### src/rtl/ahbl_bus_mux_master_port.sv
// Per-master AHB-Lite front end for the bus mux arbitration core.
// Forwards granted address phases with zero latency, otherwise holds the
// address phase and stalls the master until the arbiter grants the bus.
// Data-phase responses from the mux are returned to the master unchanged.
module ahbl_bus_mux_master_port #(
  parameter int ADDR_WIDTH = 32,
  parameter int DATA_WIDTH = 32
) (
  input  logic                  HCLK,
  input  logic                  HRESET,
  input  logic [ADDR_WIDTH-1:0] HADDR,
  input  logic [1:0]            HTRANS,
  input  logic                  HWRITE,
  input  logic [2:0]            HSIZE,
  input  logic [2:0]            HBURST,
  input  logic [3:0]            HPROT,
  input  logic [DATA_WIDTH-1:0] HWDATA,
  output logic [DATA_WIDTH-1:0] HRDATA,
  output logic                  HREADYOUT,
  output logic                  HRESP,
  output logic                  m_req,
  input  logic                  m_grant,
  output logic [ADDR_WIDTH-1:0] m_haddr,
  output logic                  m_hwrite,
  output logic [2:0]            m_hsize,
  output logic [2:0]            m_hburst,
  output logic [3:0]            m_hprot,
  output logic [1:0]            m_htrans,
  output logic [DATA_WIDTH-1:0] m_hwdata,
  input  logic                  m_hready,
  input  logic                  m_hresp,
  input  logic [DATA_WIDTH-1:0] m_hrdata
);

  localparam logic [1:0] TRANS_IDLE   = 2'b00;
  localparam logic [1:0] TRANS_NONSEQ = 2'b10;
  localparam logic [2:0] BURST_INCR   = 3'b001;

  typedef enum logic [1:0] {
    ST_IDLE = 2'b00,
    ST_PEND = 2'b01,
    ST_DATA = 2'b10
  } state_e;

  state_e                  state_r;
  state_e                  state_nxt_s;
  logic [ADDR_WIDTH-1:0]   hold_addr_r;
  logic                    hold_write_r;
  logic [2:0]              hold_size_r;
  logic [3:0]              hold_prot_r;
  logic                    sample_s;
  logic                    valid_s;
  logic                    accept_s;
  logic                    capture_s;

  // Write data is owned by the master and held by it during any stall.
  assign m_hwdata = HWDATA;

  // The master's address phase is only sampled while it sees HREADYOUT high.
  always_comb begin
    sample_s = 1'b0;
    case (state_r)
      ST_IDLE: sample_s = 1'b1;
      ST_DATA: sample_s = m_hready;
      default: sample_s = 1'b0;
    endcase
  end

  // BUSY and IDLE are both dropped; only NONSEQ/SEQ are real requests.
  assign valid_s  = sample_s & HTRANS[1];
  assign accept_s = m_grant & m_hready;

  // Next-state and output decode; address-phase handling is shared by IDLE and DATA.
  always_comb begin
    state_nxt_s = state_r;
    capture_s   = 1'b0;
    HREADYOUT   = 1'b1;
    HRESP       = 1'b0;
    HRDATA      = '0;
    m_req       = 1'b0;
    m_htrans    = TRANS_IDLE;
    m_haddr     = '0;
    m_hwrite    = 1'b0;
    m_hsize     = 3'b000;
    m_hburst    = 3'b000;
    m_hprot     = 4'b0000;

    case (state_r)
      ST_IDLE: begin
        HREADYOUT = 1'b1;
      end
      ST_PEND: begin
        // Replay the held phase as a fresh undefined-length burst.
        HREADYOUT = 1'b0;
        m_req     = 1'b1;
        m_htrans  = TRANS_NONSEQ;
        m_haddr   = hold_addr_r;
        m_hwrite  = hold_write_r;
        m_hsize   = hold_size_r;
        m_hburst  = BURST_INCR;
        m_hprot   = hold_prot_r;
        if (accept_s) begin
          state_nxt_s = ST_DATA;
        end else begin
          state_nxt_s = ST_PEND;
        end
      end
      ST_DATA: begin
        // Responses, including both ERROR cycles, pass straight through.
        HREADYOUT = m_hready;
        HRESP     = m_hresp;
        HRDATA    = m_hrdata;
      end
      default: begin
        state_nxt_s = ST_IDLE;
      end
    endcase

    if (valid_s) begin
      m_req = 1'b1;
      if (accept_s) begin
        m_htrans    = HTRANS;
        m_haddr     = HADDR;
        m_hwrite    = HWRITE;
        m_hsize     = HSIZE;
        m_hburst    = HBURST;
        m_hprot     = HPROT;
        state_nxt_s = ST_DATA;
      end else begin
        capture_s   = 1'b1;
        state_nxt_s = ST_PEND;
      end
    end else if (sample_s) begin
      state_nxt_s = ST_IDLE;
    end else begin
      capture_s = 1'b0;
    end
  end

  // State register and hold register; the hold register only loads on a capture.
  always_ff @(posedge HCLK) begin
    if (HRESET) begin
      state_r      <= ST_IDLE;
      hold_addr_r  <= '0;
      hold_write_r <= 1'b0;
      hold_size_r  <= 3'b000;
      hold_prot_r  <= 4'b0000;
    end else begin
      state_r <= state_nxt_s;
      if (capture_s) begin
        hold_addr_r  <= HADDR;
        hold_write_r <= HWRITE;
        hold_size_r  <= HSIZE;
        hold_prot_r  <= HPROT;
      end
    end
  end

endmodule

### config.mk
export PLATFORM = ihp-sg13g2
export DESIGN_NAME = ahbl_bus_mux_master_port
export DESIGN_NICKNAME = d
export VERILOG_FILES = /design/src/rtl/ahbl_bus_mux_master_port.sv
export SDC_FILE = /design/constraint.sdc
export NUM_CORES = 1
export LEC_CHECK = 0
export BUFFER_PORTS_ARGS = -buffer_cell sg13g2_buf_2
export CORE_ASPECT_RATIO = 0.9
export CORE_MARGIN = 17
export CORE_UTILIZATION = 45
export DETAILED_ROUTE_END_ITERATION = 12
export PLACE_DENSITY = 0.83
export SYNTH_ARGS = -nofsm -noshare
export SYNTH_HDL_FRONTEND = slang
export SYNTH_SLANG_ARGS = --single-unit
### constraint.sdc
create_clock -name HCLK -period 1.1 [get_ports HCLK]
set_input_delay 0.055 -clock HCLK [delete_from_list [all_inputs] [get_ports HCLK]]
set_output_delay 0.055 -clock HCLK [all_outputs]
set_load 0.005 [all_outputs]
==> results of run 1 <==
[synth_stat cells]
cell / instances
and4_1: 1
buf_1: 53
nand2_1: 1
nand2b_2: 1
or2_1: 1
buf_2: 2
tiehi: 1
and2_1: 77
a21o_1: 42
nand2b_1: 2
dfrbpq_1: 42
nor2_1: 3
inv_1: 2
nor4_1: 1
a21oi_1: 1
mux2_1: 40
nor3_2: 1
buf_8: 4
nor2b_1: 84
[layout make-up]
type,count,area (sq um),share of cell area [%]
Multi-Input combinational cell,255,2850,37.0
Tie cell,42,305,3.95
Clock buffer,9,131,1.69
Clock inverter,6,32.7,0.423
Inverter,2,10.9,0.141
Sequential cell,42,2060,26.7
Timing Repair Buffer,220,2320,30.1
[what timing repair did]
action	CTS	global route
setup endpoints to repair	60	102
pin swaps	1	23
hold endpoints to repair	0	0
setup buffers	7	5
gates resized for setup	22	45
[critical path, stage by stage (launching register included)]
cell      delay, ns
dfrbpq_2       0.19
nand2b_2       0.11
nor2_2         0.12
buf_8          0.13
buf_2          0.08
a21o_1         0.10
buf_2          0.07
[sequential cells by signal (all words and copies together), names as in the netlist]
register and count:
hold_prot_r 4, hold_write_r 1, hold_size_r 3, state_r 2, hold_addr_r 32
[cell families after synthesis]
family / count (synthesis)
buffers and inverters: 61
AOI/OAI and AO/OA: 43
muxes: 40
other: 1
DFF: 42
and+or+nand+nor: 172
[metrics by stage]
| stage | utilization, % | hold slack [ns] | setup WS [ns] |
|---|---|---|---|
| after floorplan | - | 0.163 | 0.144 |
| after global placement | 60.1 | 0.110 | 0.0791 |
| after detailed placement | 60.1 | 0.110 | 0.0524 |
| after CTS | 62.8 | 0.0596 | 0.0000355 |
| after global routing | 65.6 | 0.0679 | -0.0538 |
| final | 65.6 | 0.0778 | 0.00928 |
[metal layers]
layer | vias up | routed length [um] | part of all wire [%] | track usage (%)
Metal1 | 1542 | - | - | -
Metal2 | 1266 | 8370 | 62 | 21.8
Metal4 | 0 | 166 | 1.2 | 0.258
Metal3 | 43 | 4950 | 37 | 12.0
Metal5 | - | 0 | 0 | 0
[power groups by stage]
stage	Combinational, mW	Clock [mW]	Sequential [mW]
global route	0.767	0.738	2.23
CTS	0.639	0.681	2.22
floorplan	0.396	0	2.23
detailed placement	0.610	0	2.24
global placement	0.592	0	2.24
finish	0.709	0.656	2.22
[worst max path at each step]
| stage | end | slack, ns | cells after the start |
|---|---|---|---|
| global placement | hold_addr_r[13]$_SDFFE_PP0P_ | 0.08 | 5 |
| finish | m_hprot[2] | 0.009 | 6 |
| floorplan | hold_addr_r[0]$_SDFFE_PP0P_ | 0.14 | 4 |
| global route | m_haddr[22] | -0.05 | 6 |
| detailed placement | hold_addr_r[4]$_SDFFE_PP0P_ | 0.05 | 5 |
| CTS | m_haddr[22] | 0.00004 | 6 |
==> flow_metrics.tcl, run 1 <==
set metrics [dict create \
    p_comb_share_pct 19.8 \
    fmax_ghz 0.917 \
    slew_headroom_pct 94.3 \
    dp_hpwl_um 10900 \
    synthCells 359 \
    cts_tree "built" \
    drt-total-wl_um 13500 \
    endpoint_kind "primary output" \
    drv_fanout 0 \
    drt_first_iter_violations 160 \
    ioPinCount 226 \
    io_buffers 161 \
    synth_comb_area_leader "simple AND/OR/NAND/NOR gates" \
    dpl.cell_count 549 \
    first_pass_iters 4 \
    pwr-share-clk_pct 18.3 \
    num_antenna_cells 0 \
    r2r_slack_ns 0.04 \
    final_common_cell "buf_2" \
    mappedNetlistArea_sq_um 5410 \
    yosysWarnings 1 \
    finalMaxSlewViolations 0 \
    cts_sinks 42 \
    r2r_start "state_r[0]$_SDFFE_PP0P_" \
    cts_root_buf "buf_4" \
    fp.dieW_um 150 \
    grt_max_degree 9 \
    final_cell_mix "buf_2 (175), nor2b_1 (82), and2_1 (77)" \
    timing.rr.end "hold_addr_r[26]$_SDFFE_PP0P_" \
    gr-usage-all-layers_pct 8.28 \
    synth_compound_area_share_pct 10.0 \
    die_h_um 138 \
    swShare_pct 17.7 \
    tap_cells 0 \
    vias_per_cell 4.95 \
    maxCapViolCount 0 \
    worst_ep_required_time_ns 1.04 \
    antenna_left 0 \
    power.internal_mw 2.95 \
    n_fill_cell 617 \
    synth_area_leader_cell "dfrbpq_1" \
    cts_buffers 9 \
    layout-drive-gt1-share_pct 37.7 \
    clock_skew_ns 0.00317 \
    min_to "state_r[1]$_SDFFE_PP0P_" \
    core_area_sq_um 11800 \
    die_area_sq_um 20700 \
    hold_buffers 0 \
    leakage_nw 310 \
    synth_area_leaders "dfrbpq_1 (38%), nor2b_1 (14%), mux2_1 (13%)" \
    stdcell_count 576 \
    pwr-share-seq_pct 61.9 \
    place.gp.congestion 0.554 \
    layout.nets 686 \
    place_area_sq_um 7070 \
    grt_pass1_vias 2937 \
    final_area_sq_um 7720 \
    worstRegToRegCells 6 \
    min_path_type "primary input to flop" \
    cts_buffer_depth 2 \
    clock_latency_ns 0.23 \
    period_minus_slack_ns 1.09 \
    dr_total_vias 2851 \
    finalHoldViolCount 0 \
    muxShareOfSynthArea_pct 13.4 \
    worstPathArrival_ns 1.04 \
    grt_pass1_wl_um 19500 \
    rsz0062_at_grt "true" \
    synth-seq-cells 42 \
    fin_setup_tns_ns 0 \
    row_count 27 \
    syn_area_per_cell_sq_um 15.1 \
    grt-ovfl-total 0 \
    initial_core_util_pct 46.0 \
    post_drt_wl_per_cell_um 23.4 \
    power_density_nw_per_um2 465 \
    post-route-drc-count 0 \
    setup_viol 0 \
    cts.clk_slew.worst_paths_ns 0.04 \
    min_from "m_hready" \
    start_kind "flop" \
    antenna_found_initial 0 \
    timing.final.crit_share_pct 99.2 \
    synth.distinct_cells 19 \
    whs_path_depth 3 \
    syn_to_final_growth_pct 42.5 \
    total_power_mw 3.59 \
    yosys.area_share.simple_pct 29.1 \
    cp-startpoint "state_r[0]$_SDFFE_PP0P_" \
    worst_pin_slew_ns 0.142 \
    crit_path_max_fanout 8 \
    synth_xor_area_share_pct 0 \
    yosys.area.top_type_share_pct 38.0 \
    path_class "flop to primary output" \
    htreeDepth 3 \
    p_sw_uw 635 \
    yosysSeqAreaShare_pct 38.0 \
    status "complete, no violations" \
    irDropWorstVdd_v 0.00617 \
]
(Power assumes the default switching activity.)
==> run 2, diff against run 1 <==
CORE_UTILIZATION = 43   (was 45)
PLACE_DENSITY = 0.8   (was 0.83)
==> flow_metrics.tcl, run 2 (synthesized netlist as in run 1, its figures left out) <==
set metrics [dict create \
    status "complete, no violations" \
    first_pass_iters 4 \
    htreeDepth 3 \
    grtUsagemetal2_pct 22.8 \
    crit_path_max_fanout 8 \
    core_area_sq_um 12000 \
    fmax_ghz 0.913 \
    leakage_nw 324 \
    post_drt_wl_per_cell_um 23.6 \
    largest_reg_flops 32 \
    crit_top_cell "buf_8" \
    antenna_found_initial 0 \
    gr-max-usage-layer "Metal2" \
    final_cell_mix "buf_2 (171), nor2b_1 (82), and2_1 (77)" \
    fin_setup_tns_ns 0 \
    path_cells "nand2b_2 > buf_1 > nor3_2 > buf_2 > buf_8 > buf_8 > mux2_1" \
    layout.nets 681 \
    reg_top3 "hold_addr_r x32, hold_prot_r x4, hold_size_r x3" \
    cp-startpoint "state_r[0]$_SDFFE_PP0P_" \
    r2r_start "state_r[0]$_SDFFE_PP0P_" \
    die_area_sq_um 21400 \
    grt-ovfl-total 0 \
    setup_ws_ns 0.00441 \
    tap_cells 0 \
    power_density_nw_per_um2 469 \
    final_common_cell "buf_2" \
    drv_fanout 0 \
    start_kind "flop" \
    cts_buffers 9 \
    place.gp.congestion 0.552 \
    gr-usage-all-layers_pct 8.49 \
    route.metal4.wl_um 273 \
    dr_wl_metal3_um 5290 \
    io_buffers 161 \
    cts_root_buf "buf_4" \
    clock_latency_ns 0.23 \
    min_path_type "primary input to flop" \
    grt_pass1_vias 3069 \
    drt_first_iter_violations 117 \
    period_minus_slack_ns 1.10 \
    post-route-drc-count 0 \
    rsz0062_at_grt "true" \
    fp.dieW_um 152 \
    worst_pin_slew_ns 0.193 \
    initial_core_util_pct 45.1 \
    clock_skew_ns 0.00219 \
    worst_ep_required_time_ns 1.21 \
    setup_viol 0 \
    dp_hpwl_um 11000 \
    critPathTopFamily "buffers and inverters" \
    worst-path-buf-inv 4 \
    cts_buffer_depth 2 \
    cts_sinks 42 \
    grt_max_degree 9 \
    grtUsagemetal3_pct 12.4 \
    num_antenna_cells 0 \
    cts_tree "built" \
    maxCapViolCount 0 \
    die_h_um 140 \
    crit_path_max_incr_delay_ns 0.20 \
    drt-total-wl_um 13500 \
    slowest_stage "dfrbpq_2" \
    syn_to_final_growth_pct 42.0 \
    row_count 27 \
    n_fill_cell 647 \
    finalHoldViolCount 0 \
    irDropWorstVdd_v 0.00796 \
    detailedPlace.worstSlack_ns 0.0183 \
    worstPathArrival_ns 1.21 \
    endpoint_kind "flop" \
    vias_per_cell 4.88 \
    dr_total_vias 2784 \
    slew_headroom_pct 92.3 \
    hold_buffers 0 \
    largest_register "hold_addr_r" \
    min_from "HPROT[1]" \
    drt-metal2-wl_um 7920 \
    cts.clk_slew.worst_paths_ns 0.05 \
    antenna_left 0 \
    layout-drive-gt1-share_pct 37.0 \
    path_class "flop to flop" \
    grt_pass1_wl_um 20800 \
    ioPinCount 226 \
    timing.final.crit_share_pct 99.6 \
    finalMaxSlewViolations 0 \
    metal4_usage_pct 0.240 \
]
[run 2: final timing paths]
path                                                     end  slack, ns  depth (start not counted)
worst max register to register   hold_addr_r[9]$_SDFFE_PP0P_      0.004                          7
worst min-delay path             hold_prot_r[1]$_SDFFE_PP0P_       0.09                          3
worst max-delay path             hold_addr_r[9]$_SDFFE_PP0P_      0.004                          7
worst min register to register  hold_addr_r[16]$_SDFFE_PP0P_       0.39                          2
[run 2: where the power goes]
part           internal [mW]  switching, mW  total, mW
combinational          0.453          0.264      0.718
clock                  0.317          0.354      0.671
sequential              2.19         0.0330       2.22
total                   2.96          0.651       3.61
[run 2: metal layers]
metal | vias up | part of all wire [%]
Metal5 | - | 0.0074
Metal4 | 2 | 2.0
Metal3 | 45 | 39
Metal2 | 1208 | 59
Metal1 | 1529 | -
[run 2: layout make-up]
class	count	area [sq um]	share of cell area [%]
Clock buffer	9	131	1.70
Tie cell	42	305	3.97
Clock inverter	6	32.7	0.425
Multi-Input combinational cell	255	2850	37.1
Timing Repair Buffer	215	2300	29.9
Inverter	2	10.9	0.142
Sequential cell	42	2060	26.8
[run 2: worst min-delay path, delay by kind of cell]
family	cells	cell delay, ns
and+or+nand+nor	1	0.07
buffers and inverters	1	0.06
muxes	1	0.10
[run 2: repair_timing]
action / CTS / global route
endpoints found under the setup margin: 67 / 100
pin swaps: 5 / 29
setup buffers: 6 / 4
gates resized for setup: 34 / 25
[run 2: per-stage QoR]
step | hold WS (ns) | power, mW | util, % | cell area [sq um] | instances
after floorplan | 0.163 | 2.62 | - | 5710 | 400
after global placement | 0.110 | 2.84 | 58.9 | 7060 | 546
after detailed placement | 0.110 | 2.86 | 58.9 | 7060 | 546
after CTS | 0.0677 | 3.56 | 62.0 | 7440 | 567
after global routing | 0.0679 | 3.76 | 64.0 | 7690 | 571
final | 0.0917 | 3.61 | 64.0 | 7690 | 571
==> run 3, diff against run 2 <==
CORE_UTILIZATION = 40   (was 43)
PLACE_DENSITY = 0.75   (was 0.8)
REMOVE_ABC_BUFFERS = 1   (was unset)
==> flow_metrics.tcl, run 3 (synthesized netlist as in run 1, its figures left out) <==
set metrics [dict create \
    gr-usage-all-layers_pct 8.02 \
    leakage_nw 380 \
    die_area_sq_um 22600 \
    num_antenna_cells 0 \
    reg_top3 "hold_addr_r x32, hold_prot_r x4, hold_size_r x3" \
    setup_ws_ns 0.00642 \
    cts_tree "built" \
    grt_pass1_vias 2998 \
    finalMaxSlewViolations 0 \
    largest_register "hold_addr_r" \
    gr-max-usage-layer "Metal2" \
    drt-total-wl_um 14400 \
    p_sw_uw 657 \
    setup_viol 0 \
    drv_fanout 0 \
    antenna_left 0 \
    worst_ep_required_time_ns 1.04 \
    cts_buffers 9 \
    worstRegToRegCells 6 \
    core_area_sq_um 12900 \
    p_comb_share_pct 19.9 \
    period_minus_slack_ns 1.09 \
    vias_per_cell 4.95 \
    whs_path_depth 3 \
    finalHoldViolCount 0 \
    fp.dieW_um 157 \
    largest_reg_flops 32 \
    grtUsagemetal3_pct 12.6 \
    antenna_found_initial 0 \
    clock_latency_ns 0.23 \
    dp_hpwl_um 11700 \
    maxCapViolCount 0 \
    grt-ovfl-total 0 \
    power_density_nw_per_um2 468 \
    die_h_um 144 \
    hold_buffers 0 \
    pwr-share-clk_pct 18.8 \
    status "complete, no violations" \
    htreeDepth 3 \
    slew_headroom_pct 93.9 \
    dr_total_vias 2820 \
    grtUsagemetal2_pct 19.1 \
    ioPinCount 226 \
    grt_max_degree 9 \
    cts.clk_slew.worst_paths_ns 0.05 \
    min_path_type "primary input to flop" \
    grt_pass1_wl_um 20600 \
    timing.final.crit_share_pct 99.4 \
    layout.nets 680 \
    crit_path_max_fanout 7 \
    clock_skew_ns 0.00539 \
    path_class "flop to primary output" \
    start_kind "flop" \
    power.internal_mw 2.96 \
    worstPathArrival_ns 1.04 \
    initial_core_util_pct 42.0 \
    io_buffers 161 \
    irDropWorstVdd_v 0.00594 \
    swShare_pct 18.2 \
    post_drt_wl_per_cell_um 25.2 \
    post-route-drc-count 0 \
    final_cell_mix "buf_2 (174), nor2b_1 (82), and2_1 (77)" \
    worst_pin_slew_ns 0.154 \
    endpoint_kind "primary output" \
    cts_buffer_depth 2 \
    pwr-share-seq_pct 61.3 \
    detailedPlace.worstSlack_ns 0.0604 \
    cts_root_buf "buf_4" \
    syn_to_final_growth_pct 42.8 \
    place.gp.congestion 0.507 \
    cts_sinks 42 \
    fin_setup_tns_ns 0 \
    final_common_cell "buf_2" \
    row_count 28 \
    first_pass_iters 6 \
    drt_first_iter_violations 127 \
    whs_ns 0.0876 \
    rsz0062_at_grt "true" \
    fmax_ghz 0.914 \
    layout-drive-gt1-share_pct 37.7 \
    tap_cells 0 \
    metal4_usage_pct 0 \
]
[run 3: cell count changes in the layout (fill, tap and decap cells not counted)]
cell,delta
buf_1,-4
buf_2,+3
buf_16,+2
buf_8,-2
dfrbpq_1,-1
dfrbpq_2,+1
[run 3: worst paths after layout]
path                                 from                            to  slack [ns]
min reg2reg  hold_addr_r[23]$_SDFFE_PP0P_  hold_addr_r[23]$_SDFFE_PP0P_        0.39
max               state_r[0]$_SDFFE_PP0P_                    m_haddr[1]       0.006
max reg2reg       state_r[0]$_SDFFE_PP0P_   hold_size_r[0]$_SDFFE_PP0P_        0.02
min                              m_hready       state_r[1]$_SDFFE_PP0P_        0.09
[run 3: what timing repair did]
action	in CTS	in global routing
pin swaps	0	19
endpoints found under the setup margin	74	75
gates resized for setup	19	38
setup buffers	5	5
[run 3: cell type report]
class / instances / area (sq um)
multi-input cells: 255 / 2850
clock buffers: 9 / 131
fillers: 717 / 5170
clock inverters: 6 / 32.7
inverters: 2 / 10.9
repair buffers: 214 / 2340
flip-flops and latches: 42 / 2060
tie cells: 42 / 305
[run 3: per-stage QoR]
stage               instances  area, sq um  total power [mW]  utilization (%)
floorplan                 341         5210              2.55                -
global placement          544         7050              2.84             54.6
detailed placement        545         7060              2.86             54.7
CTS                       565         7340              3.56             56.9
global route              570         7730              3.77             59.9
finish                    570         7730              3.62             59.9
[run 3: layer usage]
| layer | wire (um) | part of all wire [%] | vias to the layer above |
|---|---|---|---|
| Metal1 | - | - | 1534 |
| Metal2 | 7790 | 54 | 1201 |
| Metal3 | 6010 | 42 | 47 |
| Metal4 | 162 | 1.1 | 38 |
| Metal5 | 433 | 3.0 | - |
[run 3: power groups by stage]
stage | clock network (mW) | logic (mW) | registers [mW]
after global routing | 0.773 | 0.778 | 2.22
final | 0.681 | 0.719 | 2.22
after floorplan | 0 | 0.326 | 2.23
after global placement | 0 | 0.600 | 2.24
after detailed placement | 0 | 0.615 | 2.24
after CTS | 0.706 | 0.642 | 2.22
[run 3: worst max-delay path, stage by stage (launching register included)]
cell	delay (ns)
dfrbpq_2	0.20
nand2b_2	0.11
nor2_2	0.11
buf_8	0.13
buf_1	0.08
a21o_1	0.10
buf_2	0.08
